Note: the PDK is modified. The flow below ran on IHP SG13G2 with a modified .lib file, in which the cells' delays, pin capacitances and power were randomly rescaled. The results are therefore not those of the original IHP SG13G2. The other PDK files (.lef, .gds, wire RC) are unchanged.

<file path="config.mk">
export PLATFORM = ihp-sg13g2
export DESIGN_NAME = pht_update_scheduler_flat
export DESIGN_NICKNAME = d
export VERILOG_FILES = /design/src/rtl/pht_update_scheduler_if.sv /design/src/rtl/pht_update_scheduler.sv /design/src/flat_wrapper.sv
export SDC_FILE = /design/constraint.sdc
export NUM_CORES = 1
export LEC_CHECK = 0
export BUFFER_PORTS_ARGS = -buffer_cell sg13g2_buf_2
export CELL_PAD_IN_SITES_DETAIL_PLACEMENT = 1
export CELL_PAD_IN_SITES_GLOBAL_PLACEMENT = 1
export CORE_AREA = 18 18 121 124
export DETAILED_ROUTE_END_ITERATION = 12
export DIE_AREA = 0 0 139 142
export LIB_FILES = /design/modified/sg13g2_stdcell_typ_1p20V_25C.lib
export PLACE_DENSITY = 0.87
export SLEW_MARGIN = 0
export SYNTH_ARGS = -nofsm -noshare
export SYNTH_HDL_FRONTEND = slang
export SYNTH_SLANG_ARGS = --single-unit
export TNS_END_PERCENT = 50
</file>
<file path="constraint.sdc">
create_clock -name clk -period 1.9 [get_ports clk]
set_input_delay 0 -clock clk [delete_from_list [all_inputs] [get_ports clk]]
set_output_delay 0 -clock clk [all_outputs]
set_load 0.1 [all_outputs]
</file>
<file path="src/rtl/pht_update_scheduler_if.sv">
// Bundle between commit/rollback logic, the pattern-history table and the update scheduler.
interface pht_update_scheduler_if #(
    parameter int INDEX_WIDTH   = 10,
    parameter int COUNTER_WIDTH = 2,
    parameter int FIFO_DEPTH    = 4
);
    localparam int LEVEL_WIDTH = $clog2(FIFO_DEPTH) + 1;

    logic                     PL_stall;
    logic                     flush;
    logic                     upd_valid;
    logic [INDEX_WIDTH-1:0]   upd_index;
    logic                     upd_taken;
    logic                     upd_ready;
    logic                     rb_valid;
    logic [INDEX_WIDTH-1:0]   rb_index;
    logic [COUNTER_WIDTH-1:0] rb_count;
    logic [INDEX_WIDTH-1:0]   pht_rd_index;
    logic [COUNTER_WIDTH-1:0] pht_rd_count;
    logic                     pht_we;
    logic [INDEX_WIDTH-1:0]   pht_wr_index;
    logic [COUNTER_WIDTH-1:0] pht_wr_count;
    logic                     init_done;
    logic [LEVEL_WIDTH-1:0]   fifo_level;

    modport slave (
        input  PL_stall, flush, upd_valid, upd_index, upd_taken,
               rb_valid, rb_index, rb_count, pht_rd_count,
        output upd_ready, pht_rd_index, pht_we, pht_wr_index, pht_wr_count,
               init_done, fifo_level
    );

    modport master (
        output PL_stall, flush, upd_valid, upd_index, upd_taken,
               rb_valid, rb_index, rb_count, pht_rd_count,
        input  upd_ready, pht_rd_index, pht_we, pht_wr_index, pht_wr_count,
               init_done, fifo_level
    );
endinterface

</file>
<file path="src/rtl/pht_update_scheduler.sv">
// Queues commit-time PHT counter updates and serialises them with rollback restores on one write port.
// Define PHT_INIT_SWEEP_EN to add the post-reset sweep that writes INIT_VALUE to every entry.
module pht_update_scheduler #(
    parameter int INDEX_WIDTH   = 10,
    parameter int COUNTER_WIDTH = 2,
    parameter int INIT_VALUE    = 0,
    parameter int FIFO_DEPTH    = 4
) (
    input  logic                  clk,
    input  logic                  rst,
    pht_update_scheduler_if.slave bus
);
    localparam int PTR_WIDTH   = $clog2(FIFO_DEPTH);
    localparam int LEVEL_WIDTH = PTR_WIDTH + 1;
    localparam logic [COUNTER_WIDTH-1:0] CNT_MAX    = '1;
    localparam logic [LEVEL_WIDTH-1:0]   LEVEL_FULL = LEVEL_WIDTH'(FIFO_DEPTH);

    if (FIFO_DEPTH < 2 || (FIFO_DEPTH & (FIFO_DEPTH - 1)) != 0) begin : g_bad_depth
        $error("FIFO_DEPTH must be a power of two >= 2");
    end
    if (INIT_VALUE < 0 || INIT_VALUE >= (1 << COUNTER_WIDTH)) begin : g_bad_init
        $error("INIT_VALUE does not fit in COUNTER_WIDTH");
    end

    typedef enum logic {INIT, RUN} state_t;

    typedef struct packed {
        logic [INDEX_WIDTH-1:0] index;
        logic                   taken;
    } upd_entry_t;

    state_t                   state;
    logic                     init_done_q;
    upd_entry_t               fifo_mem [FIFO_DEPTH];
    logic [PTR_WIDTH-1:0]     wr_ptr, rd_ptr;
    logic [LEVEL_WIDTH-1:0]   level;
    upd_entry_t               head;
    logic                     run, empty, push, pop, rb_wr;
    logic [COUNTER_WIDTH-1:0] upd_count;

    assign run   = (state == RUN);
    assign empty = (level == '0);
    assign head  = fifo_mem[rd_ptr];
    assign push  = bus.upd_valid && bus.upd_ready && !bus.flush;
    // Rollback owns the write port, so the queue holds its head for that cycle.
    assign rb_wr = run && bus.rb_valid;
    assign pop   = run && !bus.rb_valid && !empty && !bus.PL_stall;

    assign bus.upd_ready    = run && (level < LEVEL_FULL);
    assign bus.pht_rd_index = head.index;
    assign bus.fifo_level   = level;
    assign bus.init_done    = init_done_q;

    always_comb begin
        upd_count = bus.pht_rd_count;
        if (head.taken) begin
            if (bus.pht_rd_count != CNT_MAX) upd_count = bus.pht_rd_count + 1'b1;
        end else begin
            if (bus.pht_rd_count != '0) upd_count = bus.pht_rd_count - 1'b1;
        end
    end

`ifdef PHT_INIT_SWEEP_EN
    localparam logic [COUNTER_WIDTH-1:0] CNT_INIT = COUNTER_WIDTH'(INIT_VALUE);

    logic [INDEX_WIDTH-1:0] sweep_idx;
    logic                   sweep_on;

    // sweep_on is registered so nothing is written while reset is held.
    always_ff @(posedge clk or posedge rst) begin
        if (rst) begin
            state       <= INIT;
            sweep_idx   <= '0;
            sweep_on    <= 1'b0;
            init_done_q <= 1'b0;
        end else if (state == INIT) begin
            sweep_on <= 1'b1;
            if (sweep_on) begin
                sweep_idx <= sweep_idx + 1'b1;
                if (sweep_idx == '1) begin
                    state       <= RUN;
                    sweep_on    <= 1'b0;
                    init_done_q <= 1'b1;
                end
            end
        end
    end
`else
    always_ff @(posedge clk or posedge rst) begin
        if (rst) begin
            state       <= INIT;
            init_done_q <= 1'b0;
        end else begin
            state       <= RUN;
            init_done_q <= 1'b1;
        end
    end
`endif

    always_comb begin
        bus.pht_we       = 1'b0;
        bus.pht_wr_index = head.index;
        bus.pht_wr_count = upd_count;
`ifdef PHT_INIT_SWEEP_EN
        if (sweep_on) begin
            bus.pht_we       = 1'b1;
            bus.pht_wr_index = sweep_idx;
            bus.pht_wr_count = CNT_INIT;
        end else
`endif
        if (rb_wr) begin
            bus.pht_we       = 1'b1;
            bus.pht_wr_index = bus.rb_index;
            bus.pht_wr_count = bus.rb_count;
        end else if (pop) begin
            bus.pht_we = 1'b1;
        end
    end

    always_ff @(posedge clk) begin
        if (push) fifo_mem[wr_ptr] <= {bus.upd_index, bus.upd_taken};
    end

    // Flush drops the queue but the write chosen this cycle still goes out.
    always_ff @(posedge clk or posedge rst) begin
        if (rst) begin
            wr_ptr <= '0;
            rd_ptr <= '0;
            level  <= '0;
        end else if (run && bus.flush) begin
            wr_ptr <= '0;
            rd_ptr <= '0;
            level  <= '0;
        end else begin
            if (push) wr_ptr <= wr_ptr + 1'b1;
            if (pop)  rd_ptr <= rd_ptr + 1'b1;
            level <= level + LEVEL_WIDTH'(push) - LEVEL_WIDTH'(pop);
        end
    end
endmodule
</file>
<file path="src/flat_wrapper.sv">
// flat-port wrapper written by rule: the top's interface ports become plain ports
module pht_update_scheduler_flat 
#(
    parameter int INDEX_WIDTH   = 10,
    parameter int COUNTER_WIDTH = 2,
    parameter int INIT_VALUE    = 0,
    parameter int FIFO_DEPTH    = 4
)
  (clk, rst, bus_PL_stall, bus_flush, bus_upd_valid, bus_upd_index, bus_upd_taken, bus_rb_valid, bus_rb_index, bus_rb_count, bus_pht_rd_count, bus_upd_ready, bus_pht_rd_index, bus_pht_we, bus_pht_wr_index, bus_pht_wr_count, bus_init_done, bus_fifo_level);
  pht_update_scheduler_if #(.INDEX_WIDTH(INDEX_WIDTH), .COUNTER_WIDTH(COUNTER_WIDTH), .FIFO_DEPTH(FIFO_DEPTH)) bus_i ();
  input  logic clk;
  input  logic rst;
  input wire logic [$bits(bus_i.PL_stall)-1:0] bus_PL_stall;
  input wire logic [$bits(bus_i.flush)-1:0] bus_flush;
  input wire logic [$bits(bus_i.upd_valid)-1:0] bus_upd_valid;
  input wire logic [$bits(bus_i.upd_index)-1:0] bus_upd_index;
  input wire logic [$bits(bus_i.upd_taken)-1:0] bus_upd_taken;
  input wire logic [$bits(bus_i.rb_valid)-1:0] bus_rb_valid;
  input wire logic [$bits(bus_i.rb_index)-1:0] bus_rb_index;
  input wire logic [$bits(bus_i.rb_count)-1:0] bus_rb_count;
  input wire logic [$bits(bus_i.pht_rd_count)-1:0] bus_pht_rd_count;
  output wire logic [$bits(bus_i.upd_ready)-1:0] bus_upd_ready;
  output wire logic [$bits(bus_i.pht_rd_index)-1:0] bus_pht_rd_index;
  output wire logic [$bits(bus_i.pht_we)-1:0] bus_pht_we;
  output wire logic [$bits(bus_i.pht_wr_index)-1:0] bus_pht_wr_index;
  output wire logic [$bits(bus_i.pht_wr_count)-1:0] bus_pht_wr_count;
  output wire logic [$bits(bus_i.init_done)-1:0] bus_init_done;
  output wire logic [$bits(bus_i.fifo_level)-1:0] bus_fifo_level;
  assign bus_i.PL_stall = bus_PL_stall;
  assign bus_i.flush = bus_flush;
  assign bus_i.upd_valid = bus_upd_valid;
  assign bus_i.upd_index = bus_upd_index;
  assign bus_i.upd_taken = bus_upd_taken;
  assign bus_i.rb_valid = bus_rb_valid;
  assign bus_i.rb_index = bus_rb_index;
  assign bus_i.rb_count = bus_rb_count;
  assign bus_i.pht_rd_count = bus_pht_rd_count;
  assign bus_upd_ready = bus_i.upd_ready;
  assign bus_pht_rd_index = bus_i.pht_rd_index;
  assign bus_pht_we = bus_i.pht_we;
  assign bus_pht_wr_index = bus_i.pht_wr_index;
  assign bus_pht_wr_count = bus_i.pht_wr_count;
  assign bus_init_done = bus_i.init_done;
  assign bus_fifo_level = bus_i.fifo_level;
  pht_update_scheduler #(.INDEX_WIDTH(INDEX_WIDTH), .COUNTER_WIDTH(COUNTER_WIDTH), .INIT_VALUE(INIT_VALUE), .FIFO_DEPTH(FIFO_DEPTH)) u_core (.clk(clk), .rst(rst), .bus(bus_i));
endmodule
</file>
<file path="ihp-sg13g2_excerpts/config.mk">
# Some lines of ihp-sg13g2/config.mk
# A value set with ?= is a default, which the design's own settings replace.
export DONT_USE_CELLS += \
sg13g2_lgcp_1 \
sg13g2_sighold \
sg13g2_slgcp_1 \
sg13g2_dfrbp_2
export CORE_MARGIN ?= 17.5
export PLACE_DENSITY ?= 0.65
export MIN_ROUTING_LAYER    ?= Metal2
export MAX_ROUTING_LAYER    ?= Metal5
</file>
<file path="ihp-sg13g2_excerpts/tech.lef">
# Some lines of ihp-sg13g2/lef/sg13g2_tech.lef
LAYER Metal2
  TYPE ROUTING ;
  DIRECTION VERTICAL ;
  PITCH 0.48 ;
  WIDTH 0.20 ;
END Metal2
LAYER Metal3
  TYPE ROUTING ;
  DIRECTION HORIZONTAL ;
  PITCH 0.42 ;
  WIDTH 0.20 ;
END Metal3
LAYER Metal4
  TYPE ROUTING ;
  DIRECTION VERTICAL ;
  PITCH 0.48 ;
  WIDTH 0.20 ;
END Metal4
LAYER Metal5
  TYPE ROUTING ;
  DIRECTION HORIZONTAL ;
  PITCH 0.42 ;
  WIDTH 0.20 ;
END Metal5
# Some lines of ihp-sg13g2/lef/sg13g2_stdcell.lef
SITE CoreSite
  CLASS CORE ;
  SIZE 0.48 BY 3.78 ;
END CoreSite
</file>
<file path="ihp-sg13g2_excerpts/setRC.tcl">
# Some lines of ihp-sg13g2/setRC.tcl
# Resistance in kohm and capacitance in pF, per um of wire. Final timing uses extracted values instead.
set_layer_rc -layer Metal2 -resistance 2.53519E-03 -capacitance 1.69121E-04
set_layer_rc -layer Metal3 -resistance 1.54329E-03 -capacitance 1.82832E-04
set_layer_rc -layer Metal4 -resistance 6.31424E-04 -capacitance 1.66454E-04
set_layer_rc -layer Metal5 -resistance 6.84051E-04 -capacitance 8.57431E-05
set_wire_rc -signal -resistance 2.07259E-03 -capacitance 1.73072E-04
set_wire_rc -clock -resistance 2.48603E-03 -capacitance 1.44812E-04
</file>
<file path="ihp-sg13g2_excerpts/modified/cells.lib">
/* Modified .lib (not the original IHP SG13G2 values) */
/* An excerpt, not the whole library; the values are the modified ones that the flow read. It holds,
   for a selection of cell families, the type with the most instances after synthesis (run 1). Some
   cells of the worst setup path after synthesis (run 1) are included. Some of that path's arcs have
   their delay table, with only the index points near the path's slews and loads. Of an arc's
   conditions, only those that set its delay on the path are kept. The other tables are samples, cut
   to their first index points. Everything else is left out. */
/* /design/modified/sg13g2_stdcell_typ_1p20V_25C.lib (modified) */
library (sg13g2_stdcell_typ_1p20V_25C) {
  delay_model : table_lookup;
  capacitive_load_unit (1,pf);
  leakage_power_unit : "1pW";
  time_unit : "1ns";
  voltage_unit : "1V";
  input_threshold_pct_fall : 50;
  input_threshold_pct_rise : 50;
  nom_voltage : 1.2;
  output_threshold_pct_fall : 50;
  output_threshold_pct_rise : 50;
  slew_lower_threshold_pct_fall : 20;
  slew_lower_threshold_pct_rise : 20;
  slew_upper_threshold_pct_fall : 80;
  slew_upper_threshold_pct_rise : 80;
  power_lut_template (POWER_7x7ds1) {
    variable_1 : input_transition_time;
    variable_2 : total_output_net_capacitance;
  }
  lu_table_template (TIMING_DELAY_7x7ds1) {
    variable_1 : input_net_transition;
    variable_2 : total_output_net_capacitance;
  }
  power_lut_template (passive_POWER_7x1ds1) {
    variable_1 : input_transition_time;
  }
  cell (sg13g2_a21oi_1) {
    area : 9.072;
    cell_leakage_power : 90.4368;
    pin (Y) {
      direction : "output";
      function : "!((A1*A2)+B1)";
      timing () {
        related_pin : "A1";
        timing_sense : negative_unate;
        timing_type : combinational;
        cell_rise (TIMING_DELAY_7x7ds1) {
          index_1 ("0.0186, 0.0966, 0.174");
          index_2 ("0.001, 0.0234, 0.039");
          values ( \
            "0.0262697, 0.100074, 0.150492", \
            "0.0406828, 0.118251, 0.168907", \
            "0.0485725, 0.133533, 0.184834" \
          );
        }
      }
      internal_power () {
        related_pin : "B1";
        rise_power (POWER_7x7ds1) {
          index_1 ("0.0186, 0.0966");
          index_2 ("0.001, 0.0234");
          values ( \
            "0.00116853, 0.00140168", \
            "0.00113756, 0.00127201" \
          );
        }
      }
    }
    pin (A1) {
      direction : "input";
      capacitance : 0.00298378;
      rise_capacitance : 0.00295606;
      fall_capacitance : 0.0030115;
    }
    pin (A2) {
      direction : "input";
      capacitance : 0.003019;
      rise_capacitance : 0.00306486;
      fall_capacitance : 0.00297313;
    }
    pin (B1) {
      direction : "input";
      capacitance : 0.00284951;
      rise_capacitance : 0.00291931;
      fall_capacitance : 0.00277971;
    }
  }
  cell (sg13g2_and3_1) {
    area : 12.7008;
    cell_leakage_power : 65.9979;
    pin (X) {
      direction : "output";
      function : "(A*B*C)";
    }
    pin (A) {
      direction : "input";
      capacitance : 0.00230751;
      rise_capacitance : 0.00230103;
      fall_capacitance : 0.00231398;
    }
    pin (B) {
      direction : "input";
      capacitance : 0.00228811;
      rise_capacitance : 0.00232644;
      fall_capacitance : 0.00224978;
    }
    pin (C) {
      direction : "input";
      capacitance : 0.00229546;
      rise_capacitance : 0.00234472;
      fall_capacitance : 0.0022462;
    }
  }
  cell (sg13g2_and3_2) {
    area : 12.7008;
    pin (X) {
      direction : "output";
      function : "(A*B*C)";
      timing () {
        related_pin : "C";
        timing_sense : positive_unate;
        timing_type : combinational;
        cell_rise (TIMING_DELAY_7x7ds1) {
          index_1 ("0.0186, 0.0966");
          index_2 ("0.001, 0.0468");
          values ( \
            "0.122511, 0.209643", \
            "0.151932, 0.239336" \
          );
        }
      }
    }
    pin (A) {
      direction : "input";
      capacitance : 0.00232456;
      rise_capacitance : 0.00232116;
      fall_capacitance : 0.00232795;
    }
    pin (B) {
      direction : "input";
      capacitance : 0.0022968;
      rise_capacitance : 0.00233946;
      fall_capacitance : 0.00225415;
    }
    pin (C) {
      direction : "input";
      capacitance : 0.00230033;
      rise_capacitance : 0.00235322;
      fall_capacitance : 0.00224745;
    }
  }
  cell (sg13g2_buf_2) {
    area : 9.072;
    cell_leakage_power : 108.927;
    pin (X) {
      direction : "output";
      function : "A";
    }
    pin (A) {
      direction : "input";
      capacitance : 0.00251449;
      rise_capacitance : 0.00255648;
      fall_capacitance : 0.0024725;
    }
  }
  cell (sg13g2_buf_8) {
    area : 23.5872;
    pin (X) {
      direction : "output";
      function : "A";
      timing () {
        related_pin : "A";
        timing_sense : positive_unate;
        timing_type : combinational;
        cell_rise (TIMING_DELAY_7x7ds1) {
          index_1 ("0.0186, 0.0966");
          index_2 ("0.001, 0.1872, 0.312");
          values ( \
            "0.0463724, 0.10683, 0.14324", \
            "0.0777532, 0.139187, 0.175473" \
          );
        }
      }
    }
    pin (A) {
      direction : "input";
      capacitance : 0.00822315;
      rise_capacitance : 0.0083605;
      fall_capacitance : 0.00808581;
    }
  }
  cell (sg13g2_dfrbpq_1) {
    area : 48.9888;
    cell_leakage_power : 199.101;
    pin (Q) {
      direction : "output";
      function : "IQ";
      timing () {
        related_pin : "CLK";
        timing_sense : non_unate;
        timing_type : rising_edge;
        cell_rise (TIMING_DELAY_7x7ds1) {
          index_1 ("0.0186, 0.0966, 0.174");
          index_2 ("0.108, 0.18, 0.3");
          values ( \
            "0.40153, 0.576806, 0.868798", \
            "0.434955, 0.610342, 0.902906", \
            "0.457385, 0.632703, 0.92649" \
          );
        }
      }
    }
    pin (CLK) {
      direction : "input";
      capacitance : 0.00254811;
      rise_capacitance : 0.0027318;
      fall_capacitance : 0.00233379;
      internal_power () {
        rise_power (passive_POWER_7x1ds1) {
          index_1 ("0.0186, 0.0966, 0.174");
          values ( \
            "0.00607574, 0.00586328, 0.00587779" \
          );
        }
      }
    }
    pin (D) {
      direction : "input";
      capacitance : 0.00130605;
      rise_capacitance : 0.00129677;
      fall_capacitance : 0.00131534;
    }
    pin (RESET_B) {
      direction : "input";
      capacitance : 0.00467973;
      rise_capacitance : 0.00468886;
      fall_capacitance : 0.00467211;
    }
    ff (IQ,IQN) {
      clear : "RESET_B'";
      clocked_on : "CLK";
      next_state : "D";
    }
  }
  cell (sg13g2_inv_1) {
    area : 5.4432;
    cell_leakage_power : 39.062;
    pin (Y) {
      direction : "output";
      function : "!(A)";
      timing () {
        related_pin : "A";
        timing_sense : negative_unate;
        timing_type : combinational;
        cell_rise (TIMING_DELAY_7x7ds1) {
          index_1 ("0.0186, 0.0966");
          index_2 ("0.001, 0.0234, 0.039");
          values ( \
            "0.0113106, 0.0466933, 0.0704754", \
            "0.0219084, 0.0700585, 0.0947881" \
          );
        }
      }
    }
    pin (A) {
      direction : "input";
      capacitance : 0.00266673;
      rise_capacitance : 0.00271486;
      fall_capacitance : 0.00261861;
    }
  }
  cell (sg13g2_mux2_1) {
    area : 18.144;
    cell_leakage_power : 189.681;
    pin (X) {
      direction : "output";
      function : "(!S*A0)+(S*A1)";
      timing () {
        related_pin : "S";
        timing_sense : negative_unate;
        timing_type : combinational;
        when : "(A0 * !A1)";
        cell_fall (TIMING_DELAY_7x7ds1) {
          index_1 ("0.0186, 0.0966, 0.174");
          index_2 ("0.001, 0.0234");
          values ( \
            "0.130291, 0.192403", \
            "0.161672, 0.223717", \
            "0.18167, 0.243604" \
          );
        }
      }
      internal_power () {
        related_pin : "S";
        rise_power (POWER_7x7ds1) {
          index_1 ("0.0186, 0.0966, 0.174");
          index_2 ("0.001, 0.0234, 0.039");
          values ( \
            "0.00689835, 0.0071876, 0.0072085", \
            "0.00682893, 0.00710351, 0.0071479", \
            "0.00680521, 0.00702599, 0.00707281" \
          );
        }
      }
    }
    pin (A0) {
      direction : "input";
      capacitance : 0.00314202;
      rise_capacitance : 0.00319;
      fall_capacitance : 0.00309403;
    }
    pin (A1) {
      direction : "input";
      capacitance : 0.00325961;
      rise_capacitance : 0.0033074;
      fall_capacitance : 0.00321182;
    }
    pin (S) {
      direction : "input";
      capacitance : 0.00570685;
      rise_capacitance : 0.00575915;
      fall_capacitance : 0.00565455;
    }
  }
  cell (sg13g2_nand2b_1) {
    area : 9.072;
    cell_leakage_power : 79.7432;
    pin (Y) {
      direction : "output";
      function : "!(!A_N*B)";
      timing () {
        related_pin : "A_N";
        timing_sense : positive_unate;
        timing_type : combinational;
        cell_rise (TIMING_DELAY_7x7ds1) {
          index_1 ("0.0186, 0.0966, 0.174");
          index_2 ("0.001, 0.0234, 0.039");
          values ( \
            "0.0338584, 0.0764159, 0.104705", \
            "0.0555367, 0.0984653, 0.126875", \
            "0.0692087, 0.11253, 0.140895" \
          );
        }
      }
    }
    pin (A_N) {
      direction : "input";
      capacitance : 0.00190585;
      rise_capacitance : 0.00193129;
      fall_capacitance : 0.00188042;
    }
    pin (B) {
      direction : "input";
      capacitance : 0.00257156;
      rise_capacitance : 0.00267215;
      fall_capacitance : 0.00247098;
    }
  }
  cell (sg13g2_nor2_1) {
    area : 7.2576;
    cell_leakage_power : 34.8279;
    pin (Y) {
      direction : "output";
      function : "!(A+B)";
    }
    pin (A) {
      direction : "input";
      capacitance : 0.00297987;
      rise_capacitance : 0.00295194;
      fall_capacitance : 0.0030078;
    }
    pin (B) {
      direction : "input";
      capacitance : 0.00286068;
      rise_capacitance : 0.00293291;
      fall_capacitance : 0.00278843;
    }
  }
  cell (sg13g2_nor2b_2) {
    area : 12.7008;
    pin (Y) {
      direction : "output";
      function : "!(A+!B_N)";
      timing () {
        related_pin : "B_N";
        timing_sense : positive_unate;
        timing_type : combinational;
        cell_rise (TIMING_DELAY_7x7ds1) {
          index_1 ("0.3294, 0.6408");
          index_2 ("0.0468, 0.078, 0.1296, 0.216");
          values ( \
            "0.212277, 0.272634, 0.372156, 0.538659", \
            "0.249655, 0.310024, 0.409438, 0.576017" \
          );
        }
      }
    }
    pin (A) {
      direction : "input";
      capacitance : 0.00555822;
      rise_capacitance : 0.00571142;
      fall_capacitance : 0.00540502;
    }
    pin (B_N) {
      direction : "input";
      capacitance : 0.00262686;
      rise_capacitance : 0.00267052;
      fall_capacitance : 0.0025832;
    }
  }
  cell (sg13g2_o21ai_1) {
    area : 9.072;
    cell_leakage_power : 93.7136;
    pin (Y) {
      direction : "output";
      function : "!((A1+A2)*B1)";
      timing () {
        related_pin : "A1";
        timing_sense : negative_unate;
        timing_type : combinational;
        cell_rise (TIMING_DELAY_7x7ds1) {
          index_1 ("0.0186, 0.0966");
          index_2 ("0.001, 0.0234, 0.039");
          values ( \
            "0.0441154, 0.147594, 0.218449", \
            "0.0629299, 0.168981, 0.240024" \
          );
        }
      }
    }
    pin (A1) {
      direction : "input";
      capacitance : 0.00343898;
      rise_capacitance : 0.00353346;
      fall_capacitance : 0.0033445;
    }
    pin (A2) {
      direction : "input";
      capacitance : 0.00340741;
      rise_capacitance : 0.00359809;
      fall_capacitance : 0.00321673;
    }
    pin (B1) {
      direction : "input";
      capacitance : 0.00327382;
      rise_capacitance : 0.00336561;
      fall_capacitance : 0.00318203;
    }
  }
  cell (sg13g2_tiehi) {
    area : 7.2576;
    cell_leakage_power : 29.033;
    pin (L_HI) {
      direction : "output";
      function : "1";
    }
  }
  cell (sg13g2_xnor2_1) {
    area : 14.5152;
    cell_leakage_power : 75.9591;
    pin (Y) {
      direction : "output";
      function : "!(A^B)";
      timing () {
        related_pin : "A";
        timing_sense : non_unate;
        timing_type : combinational;
        cell_rise (TIMING_DELAY_7x7ds1) {
          index_1 ("0.0186, 0.0966");
          index_2 ("0.001, 0.0234");
          values ( \
            "0.0462367, 0.158453", \
            "0.0696471, 0.185796" \
          );
        }
      }
    }
    pin (A) {
      direction : "input";
      capacitance : 0.00663371;
      rise_capacitance : 0.00667288;
      fall_capacitance : 0.00659455;
    }
    pin (B) {
      direction : "input";
      capacitance : 0.00600421;
      rise_capacitance : 0.00602934;
      fall_capacitance : 0.00597907;
    }
  }
}
</file>
# results with the modified .lib
Cells and area after synthesis (run 1), for the excerpt's cell types
- cells by type (cell type ; count ; total area (um^2)):
    mux2_1 ; 55 ; 997.9
    dfrbpq_1 ; 52 ; 2547.4
    nor2_1 ; 6 ; 43.5
    inv_1 ; 6 ; 32.7
    a21oi_1 ; 5 ; 45.4
    nand2b_1 ; 5 ; 45.4
    o21ai_1 ; 5 ; 45.4
    buf_2 ; 3 ; 27.2
    buf_8 ; 2 ; 47.2
    xnor2_1 ; 2 ; 29.0
    and3_1 ; 1 ; 12.7
    and3_2 ; 1 ; 12.7
    nor2b_2 ; 1 ; 12.7
    tiehi ; 1 ; 7.3
    other types (13) ; 40 ; 698.5
    total ; 185 ; 4604.9

Slew, load and delay along the worst setup path after synthesis (run 1)
OpenSTA, ideal clock, no wires.
- path type: register to register
- launch clock arrival: 0.0000 ns
- arcs (cell type ; timing arc ; transitions ; input transition (ns) ; fanout ; load (pF) ; arc delay (ns) ; arrival at the output (ns)):
    dfrbpq_1 ; CLK -> Q ; rise -> rise ; 0.0000 ; 9 ; 0.1203 ; 0.4235 ; 0.4235
    nor2b_2 ; B_N -> Y ; rise -> rise ; 0.4328 ; 5 ; 0.1101 ; 0.3469 ; 0.7704
    and2_2 ; A -> X ; rise -> rise ; 0.3241 ; 5 ; 0.0141 ; 0.2012 ; 0.9715
    and3_2 ; C -> X ; rise -> rise ; 0.0567 ; 2 ; 0.0141 ; 0.1619 ; 1.1334
    buf_8 ; A -> X ; rise -> rise ; 0.0544 ; 10 ; 0.0576 ; 0.0793 ; 1.2127
    mux2_1 ; S -> X ; rise -> fall ; 0.0357 ; 1 ; 0.0013 ; 0.1381 ; 1.3508
- arrival: 1.3508 ns
- data required time: 1.7936 ns
- slack: 0.4429 ns

# results with the modified .lib
==> results.json, run 1 <==
{
  "taps": 0,
  "multiInputGateArea_um2": 1907,
  "netlist_instances": 185,
  "reg2reg_from": "u_core.bus.fifo_level[2]$_DFF_PP0_",
  "critPathKind": "reg2out",
  "wl_metal2_mm": 5.093,
  "yosys_warnings": 1,
  "place_worst_setup_slack_ns": 0.7456,
  "ir_drop_mv": 4.388,
  "synth_area_um2": 4605,
  "setup_viol": 0,
  "vias_per_cell": 5.665,
  "grt_usage_pct": 6.575,
  "dp_hpwl_mm": 6.977,
  "finalMaxSlewViolations": 0,
  "p_int_uw": 1621,
  "remaining_drc_errors": 0,
  "rsz0062_at_grt": "no",
  "p_sw_uw": 1360,
  "startpoint_type": "register",
  "end_kind": "output port",
  "routabilityCongestion": 0.5174,
  "layout.nets": 339,
  "wl_mm": 8.915,
  "grt_overflow_total": 0,
  "ys_seq_area_share_pct": 55.32,
  "setup_tns_ns": 0,
  "path_max_fanout": 8,
  "use_metal2_pct": 17.87,
  "wl_per_cell_um": 28.76,
  "grt_use_metal4_pct": 0,
  "clkSlewWorstSetupHoldPaths_ns": 0.04,
  "vias": 1756,
  "fillerInstances": 658,
  "power_density_nw_per_um2": 521.7,
  "seqPwrFrac_pct": 43.7,
  "combinationalPowerShare_pct": 44.3,
  "dieArea_um2": 19740,
  "setup_slack_ns": 0.5717,
  "cts_root_buf": "buf_4",
  "p_clk_share_pct": 12.0,
  "num_io_pins": 59,
  "fanout_violations": 0,
  "drt_iter0_drc": 40,
  "cts_buffers": 9,
  "worst_pin_slew_ns": 0.3803,
  "final_hold_viol_count": 0,
  "die_h_um": 142,
  "metal3_length_mm": 3.762,
  "register_area_um2": 2547,
  "route.metal4.wl_um": 46,
  "die_x_um": 139,
  "postCtsSetupRepairBufs": 0,
  "core_um2": 10480,
  "grt_start_max_net_pins": 9,
  "final_cell_mix": "buf_2 (60), mux2_1 (55), dfrbpq_1 (52), tiehi (45), mux4_1 (11)",
  "startpoint": "u_core.rd_ptr[0]$_DFFE_PP0P_",
  "diodes": 0,
  "grt_util_metal3_pct": 9.587,
  "start_util_pct": 43.93,
  "rows": 27,
  "worstPathRequired_ns": 1.90,
  "gr-max-usage-layer": "Metal2",
  "hold_class": "in2reg",
  "status": "complete, no violations",
  "grt_pass1_wl_mm": 14.04,
  "hp-start": "bus_upd_index[9]",
  "fin_crit_sh_pct": 69.91,
  "synth_seq_cells": 52,
  "avgSynthCellArea_um2": 24.89,
  "final_antenna_net_count": 0,
  "grt_pass1_vias": 2001,
  "cp.arrival_ns": 1.33,
  "h-tree-depth": 3,
  "drive_gt1_share_pct": 23.23,
  "cap_violations": 0,
  "io_buffers": 58,
  "fin_skew_ns": 0.004626,
  "dr.pass1.iters": 4,
  "power.leakage_uw": 0.1555,
  "final_common_cell": "buf_2",
  "relSlewSlack_pct": 84.83,
  "switching_share_pct": 45.61,
  "cts_tree": "done",
  "antenna_found_initial": 0,
  "clock.fmax_ghz": 0.7529,
  "finalCriticalPeriod_ns": 1.328,
  "yosysUniqueCellTypes": 27,
  "syn_to_final_growth_pct": 24.11,
  "clk_latency_ns": 0.19,
  "clockBufferDepth": 2,
  "cts.sinks": 52
}
[area by class of cell]
class                   count  share of cell area, %
clock buffers               9                  2.286
clock inverters             4                 0.3810
inverters                   6                 0.5714
multi-input cells         117                  33.37
flip-flops and latches     52                  44.57
tie cells                  45                  5.714
repair buffers             77                  13.11
[final timing paths]
check	cells past startpoint	end	slack [ns]
min reg2reg	1	u_core.fifo_mem[2][2]$_DFFE_PP_	0.29
max	4	bus_pht_wr_index[7]	0.57
min in group asynchronous	2	u_core.rd_ptr[0]$_DFFE_PP0P_	0.06
max reg2reg	5	u_core.fifo_mem[1][10]$_DFFE_PP_	0.76
min	2	u_core.fifo_mem[0][10]$_DFFE_PP_	0.01
max in group asynchronous	2	u_core.run$_DFF_PP0_	1.82
[layer usage]
layer,vias to the layer above,part of all wire [%]
Metal5,-,0.15
Metal1,930,-
Metal4,2,0.52
Metal2,810,57
Metal3,14,42
[repair_timing]
item / 4_1_cts / 5_1_grt
resized for setup: 0 / 0
hold endpoints to repair: 11 / 5
hold buffers: 6 / 3
[cell families (layout without fill, tap and decap cells)]
family | Yosys count | in the layout | share of synthesized area, %
compound gates | 12 | 12 | 2.561
xor+xnor | 3 | 3 | 0.9456
buf+inv | 15 | 96 | 3.113
flops | 52 | 52 | 55.32
mux | 66 | 66 | 30.77
other cells | 1 | 45 | 0.1576
simple gates | 36 | 36 | 7.132
[synth_stat cells]
library cell,number,area (µm²)
buf_2,3,27.22
nor2b_1,2,18.14
xnor2_1,2,29.03
a221oi_1,1,14.52
nand2_1,4,29.03
a21o_1,1,12.70
nor3_1,5,45.36
mux2_1,55,997.9
buf_8,2,47.17
mux4_1,11,419.1
nand2b_1,5,45.36
tiehi,1,7.258
and3_1,1,12.70
xor2_1,1,14.52
inv_1,6,32.66
dfrbpq_1,52,2547
and2_2,1,10.89
and2_1,1,9.072
nor2b_2,1,12.70
buf_4,1,14.52
and3_2,1,12.70
nand3_1,5,45.36
nor2_1,6,43.55
nor4_1,4,43.55
o21ai_1,5,45.36
a21oi_1,5,45.36
buf_1,3,21.77
[metrics by stage]
step / total power (µW) / hold slack [ns] / instances / utilization [%] / area [µm²]
after detailed placement: 2631 / 0.1991 / 288 / 51.66 / 5416
after floorplan: 2355 / 0.1161 / 229 / - / 4924
after global placement: 2593 / 0.1957 / 288 / 51.66 / 5416
after CTS: 3006 / 0.001611 / 307 / 54.05 / 5666
final: 2982 / 0.01003 / 310 / 54.52 / 5715
after global routing: 3141 / 0.0001078 / 310 / 54.52 / 5715
[sequential cells by signal (all words and copies together), names as in the netlist]
name,cells
u_core.rd_ptr,2
u_core.bus.fifo_level,3
u_core.run,1
u_core.wr_ptr,2
u_core.fifo_mem,44
[critical path, stage by stage, from the launching register on]
cell	delay, ns
dfrbpq_1	0.35
buf_2	0.24
mux4_1	0.27
mux2_1	0.12
buf_2	0.16
[power groups by stage]
stage | Clock [µW] | Combinational, µW | Sequential (µW)
2_1_floorplan | 0 | 1100 | 1260
5_1_grt | 407 | 1390 | 1340
3_5_place_dp | 0 | 1320 | 1310
6_report | 357 | 1320 | 1300
4_1_cts | 366 | 1330 | 1310
3_3_place_gp | 0 | 1290 | 1300
Power figures use the tool's default switching activity.
==> run 2, diff against run 1 <==
Settings changed: ABC_AREA set to 1, CORE_AREA 18 18 121 124 to 18 18 131 134, DIE_AREA 0 0 139 142 to 0 0 149 152, PLACE_DENSITY 0.87 to 0.85.
Clock period 1.9 ns to 1.1 ns, I/O delays scaled along.
# results with the modified .lib
==> results.json, run 2 <==
{
  "ys_seq_area_share_pct": 52.57,
  "rows": 30,
  "cts_tree": "done",
  "power_density_nw_per_um2": 992.6,
  "yosys-top-cells-area": "dfrbpq_1 (53%), nand2_1 (13%), o21ai_1 (9.2%)",
  "synth.most_common_cell": "nand2_1",
  "finalCriticalPeriod_ns": 0.9855,
  "setup_tns_ns": 0,
  "fillerInstances": 932,
  "die_x_um": 149,
  "rsz0062_at_grt": "no",
  "p_total_uw": 5943,
  "grt_usage_pct": 6.385,
  "cap_violations": 0,
  "register_area_um2": 2551,
  "h-tree-depth": 3,
  "drt_iter0_drc": 150,
  "largest_reg_flops": 44,
  "worst_pin_slew_ns": 0.2083,
  "postCtsSetupRepairBufs": 0,
  "route.metal4.wl_um": 117,
  "final_cell_mix": "nand2_1 (86), buf_2 (57), dfrbpq_1 (50), o21ai_1 (49), tiehi (45)",
  "fanout_violations": 0,
  "synth_top_area_share_pct": 52.57,
  "fin_skew_ns": 0.004136,
  "place_worst_setup_slack_ns": 0.1923,
  "routabilityCongestion": 0.4945,
  "layout.nets": 468,
  "yosys_warnings": 1,
  "status": "complete, no violations",
  "clock.fmax_ghz": 1.015,
  "vias_per_cell": 5.190,
  "clkSlewWorstSetupHoldPaths_ns": 0.04,
  "reg2reg_from": "u_core.run$_DFF_PP0_",
  "taps": 0,
  "dr.pass1.iters": 4,
  "grt_pass1_wl_mm": 16.36,
  "die_h_um": 152,
  "critPathKind": "reg2out",
  "netlist_instances": 308,
  "setup_viol": 0,
  "syn_to_final_growth_pct": 23.55,
  "power.leakage_uw": 0.2068,
  "setup_slack_ns": 0.1145,
  "grt_pass1_vias": 2516,
  "vias": 2294,
  "whs_endpoint": "u_core.bus.fifo_level[0]$_DFF_PP0_",
  "dieArea_um2": 22650,
  "avgSynthCellArea_um2": 15.73,
  "io_buffers": 58,
  "antenna_found_initial": 0,
  "startpoint_type": "register",
  "ir_drop_mv": 9.142,
  "wl_mm": 10.20,
  "cts.sinks": 52,
  "r2r-end": "u_core.fifo_mem[0][5]$_DFFE_PP_",
  "core_um2": 12740,
  "synth_seq_cells": 52,
  "hp-start": "bus_PL_stall",
  "diodes": 0,
  "final_hold_viol_count": 0,
  "path_max_fanout": 8,
  "remaining_drc_errors": 0,
  "relSlewSlack_pct": 91.69,
  "synth_top_cell_by_area": "dfrbpq_1",
  "final_common_cell": "nand2_1",
  "max_flop_register": "u_core.fifo_mem",
  "hold_depth": 4,
  "hold_class": "in2reg",
  "worstPathRequired_ns": 1.10,
  "synth_flop_cell": "dfrbpq_1",
  "grt_overflow_total": 0,
  "synthTopCellsByCount": "nand2_1 (87), dfrbpq_1 (52), o21ai_1 (49)",
  "reg2reg_depth": 6,
  "multiInputGateArea_um2": 1833,
  "synth_area_um2": 4846,
  "num_io_pins": 59,
  "finalMaxSlewViolations": 0,
  "end_kind": "output port",
  "wl_metal2_mm": 5.907,
  "metal3_length_mm": 4.177,
  "yosysUniqueCellTypes": 21,
  "cts_root_buf": "buf_4",
  "start_util_pct": 38.05,
  "fin_crit_sh_pct": 89.59,
  "grt_start_max_net_pins": 9,
  "final_antenna_net_count": 0,
  "wl_per_cell_um": 23.08,
  "r2r_setup_slack_ns": 0.19,
  "drive_gt1_share_pct": 17.42,
  "clk_latency_ns": 0.19,
  "clockBufferDepth": 2,
  "cts_buffers": 9,
  "dp_hpwl_mm": 8.193,
  "cp.arrival_ns": 0.99
}
## run 2: through the flow
step	std cells	util (%)	hold WS (ns)	cell area (µm²)
finish	442	47.01	0.02706	5988
floorplan	352	-	0.09484	5171
global route	442	47.01	0.02958	5988
detailed placement	413	43.95	0.1611	5597
global placement	413	43.95	0.1606	5597
CTS	442	46.98	0.02293	5984
## run 2: cell type report
cell class | instances | area share (%)
sequential | 52 | 42.61
clock buffer | 12 | 2.545
tie | 45 | 5.455
clock inverter | 4 | 0.3636
timing repair buffer | 94 | 15.88
multi-input combinational | 207 | 30.61
inverter | 28 | 2.545
## run 2: worst max-delay path by stage
stage / to / from / depth (start not counted) / slack [ns]
floorplan: bus_pht_wr_index[1] / u_core.rd_ptr[0]$_DFFE_PP0P_ / 5 / -0.08
global placement: u_core.fifo_mem[0][5]$_DFFE_PP_ / u_core.run$_DFF_PP0_ / 6 / 0.24
detailed placement: u_core.fifo_mem[2][0]$_DFFE_PP_ / u_core.run$_DFF_PP0_ / 6 / 0.19
CTS: bus_pht_wr_index[2] / u_core.run$_DFF_PP0_ / 4 / 0.06
global route: bus_pht_wr_index[2] / u_core.rd_ptr[0]$_DFFE_PP0P_ / 5 / 0.008
finish: bus_pht_wr_index[0] / u_core.rd_ptr[0]$_DFFE_PP0P_ / 6 / 0.11
## run 2: power by group
part	total (µW)	switching [µW]	internal (µW)
logic	3050	2470	581
clock network	659	413	246
registers	2240	260	1980
total	5940	3140	2800
## run 2: worst max-delay path, stage by stage, from the launching register on
cell and delay, ns:
dfrbpq_1 0.20, inv_1 0.09, buf_2 0.11, nand2_1 0.05
a22oi_1 0.07, mux2_2 0.11, buf_2 0.17
## run 2: kinds of logic (layout without fill, tap and decap cells)
kind of cell	count (synthesis)	count (layout)	share of synthesized area (%)
simple gates	113	113	17.75
xor+xnor	1	1	0.2995
flops	52	52	52.57
compound gates	83	83	15.91
buf+inv	48	138	9.585
other cells	1	45	0.1498
mux	10	10	3.744
## run 2: timing repair
action,4_1_cts,5_1_grt
setup endpoints to repair,0,1
hold buffers,13,0
endpoints found under the hold margin,48,0
resized for setup,0,1
## run 2: routing by layer
layer / vias to the layer above / share of wire (%) / GRT usage (%)
Metal1: 1266 / - / -
Metal2: 1008 / 58 / 16.67
Metal3: 20 / 41 / 9.582
Metal4: 0 / 1.1 / 0
Metal5: - / 0 / 0
==> run 3, diff against run 2 <==
--- a/config.mk
+++ b/config.mk
@@ -14,2 +14,3 @@
 export DIE_AREA = 0 0 149 152
+export GPL_ROUTABILITY_DRIVEN = 1
 export LIB_FILES = /design/modified/sg13g2_stdcell_typ_1p20V_25C.lib
--- a/constraint.sdc
+++ b/constraint.sdc
@@ -3,2 +3,2 @@
 set_output_delay 0 -clock clk [all_outputs]
-set_load 0.1 [all_outputs]
+set_load 0.005 [all_outputs]
# results with the modified .lib
==> results.json, run 3 (synthesis gave the netlist of run 2 again) <==
{
  "end_kind": "output port",
  "startpoint_type": "register",
  "setup_slack_ns": 0.1576,
  "remaining_drc_errors": 0,
  "final_antenna_net_count": 0,
  "worstPathRequired_ns": 1.10,
  "final_hold_viol_count": 0,
  "holdWs_ns": 0.02088,
  "setup_viol": 0,
  "drt_iter0_drc": 125,
  "die_x_um": 149,
  "clk_latency_ns": 0.19,
  "core_um2": 12740,
  "crit_buf_inv": 2,
  "final_cell_mix": "nand2_1 (87), buf_2 (58), dfrbpq_1 (52), o21ai_1 (49), tiehi (45)",
  "finalMaxSlewViolations": 0,
  "vias_per_cell": 5.342,
  "p_sw_uw": 1463,
  "dr.pass1.iters": 4,
  "worst_pin_slew_ns": 0.2270,
  "die_h_um": 152,
  "wl_mm": 10.19,
  "vias": 2345,
  "cts_root_buf": "buf_4",
  "critPathKind": "reg2out",
  "cts_buffers": 9,
  "p_int_uw": 2737,
  "max_flop_register": "u_core.fifo_mem",
  "critPathMaxStageDelay_ns": 0.20,
  "io_buffers": 58,
  "combinationalPowerShare_pct": 31.9,
  "taps": 0,
  "fin_crit_sh_pct": 85.67,
  "grt_pass1_wl_mm": 16.33,
  "antenna_found_initial": 0,
  "relSlewSlack_pct": 90.95,
  "critical-path-top-delay-family": "buffers and inverters",
  "cap_violations": 0,
  "ir_drop_mv": 6.481,
  "start_util_pct": 38.05,
  "path_max_fanout": 6,
  "grt_usage_pct": 6.319,
  "wl_per_cell_um": 23.20,
  "diodes": 0,
  "final_cells": 439,
  "clockBufferDepth": 2,
  "power_density_nw_per_um2": 709.6,
  "path_cells": "nand2_1 -> buf_4 -> mux2_1 -> buf_2",
  "power.leakage_uw": 0.2078,
  "layout.nets": 468,
  "grt_start_max_net_pins": 9,
  "cts.sinks": 52,
  "p_total_uw": 4200,
  "cpMaxStageDelayCell": "nand2_1",
  "h-tree-depth": 3,
  "rows": 30,
  "switching_share_pct": 34.83,
  "largest_reg_flops": 44,
  "grt_pass1_vias": 2513,
  "status": "complete, no violations",
  "grt_overflow_total": 0,
  "routabilityCongestion": 0.5040,
  "drive_gt1_share_pct": 16.17,
  "dp_hpwl_mm": 8.122,
  "place_worst_setup_slack_ns": 0.2359,
  "fanout_violations": 0,
  "clkSlewWorstSetupHoldPaths_ns": 0.04,
  "cts_tree": "done",
  "placedCellCount": 413,
  "seqPwrFrac_pct": 53.5,
  "p_clk_share_pct": 14.7,
  "clock.fmax_ghz": 1.061,
  "num_io_pins": 59,
  "rsz0062_at_grt": "no",
  "cp.arrival_ns": 0.94,
  "finalCriticalPeriod_ns": 0.9424,
  "dieArea_um2": 22650,
  "final_common_cell": "nand2_1",
  "r2r_setup_slack_ns": 0.23,
  "syn_to_final_growth_pct": 22.13,
  "fin_skew_ns": 0.003467,
  "hold_class": "in2reg",
  "setup_tns_ns": 0,
  "postCtsSetupRepairBufs": 0
}
[run 3: changes by cell type in the layout (fill, tap and decap cells not counted), sizes merged]
cell  delta
buf      -3
[run 3: cell type report]
type / count / area, µm²
Timing Repair Buffer: 94 / 912.6
Tie cell: 45 / 326.6
Clock buffer: 9 / 130.6
Sequential cell: 52 / 2547
Clock inverter: 4 / 21.77
Inverter: 28 / 152.4
Fill cell: 937 / 6819
Multi-Input combinational cell: 207 / 1827
[run 3: path summary, 6_finish.rpt]
check,from,to,depth (start not counted)
setup / recovery,u_core.run$_DFF_PP0_,bus_pht_wr_index[0],4
hold / removal,bus_PL_stall,u_core.bus.fifo_level[0]$_DFF_PP0_,4
setup reg to reg,u_core.run$_DFF_PP0_,u_core.fifo_mem[3][5]$_DFFE_PP_,6
hold reg to reg,u_core.fifo_mem[1][10]$_DFFE_PP_,u_core.fifo_mem[1][10]$_DFFE_PP_,2
max in group asynchronous,rst,u_core.rd_ptr[0]$_DFFE_PP0P_,2
min in group asynchronous,rst,u_core.bus.fifo_level[0]$_DFF_PP0_,2
[run 3: worst register-to-register path, stage by stage, from the launching register on]
cell and delay, ns:
dfrbpq_1 0.19, nor2b_2 0.09, nand2_2 0.04, nor2_2 0.08
nand3_1 0.14, buf_1 0.14, o21ai_1 0.07
[run 3: power by group through the flow]
stage	Sequential, µW	Clock [µW]	Combinational [µW]
global placement	2230	0	1270
CTS	2250	640	1370
finish	2250	616	1340
global route	2310	714	1560
floorplan	2150	0	805
detailed placement	2260	0	1330
[run 3: per-stage QoR]
stage	instance area, µm²	utilization [%]
6_report	5919	46.47
5_1_grt	5919	46.47
4_1_cts	5919	46.47
3_5_place_dp	5554	43.60
3_3_place_gp	5554	43.60
2_1_floorplan	5166	-
[run 3: routing by layer]
layer | global-route usage, % | wire length, µm | vias up | part of all wire, %
Metal1 | - | - | 1263 | -
Metal2 | 16.37 | 5707 | 1068 | 56
Metal3 | 9.582 | 4429 | 14 | 43
Metal4 | 0 | 49 | 0 | 0.48
Metal5 | 0 | 0 | - | 0
[run 3: repair_timing]
action | in CTS | in global routing
hold buffers | 13 | 0
resized for setup | 0 | 0
hold endpoints to repair | 48 | 0
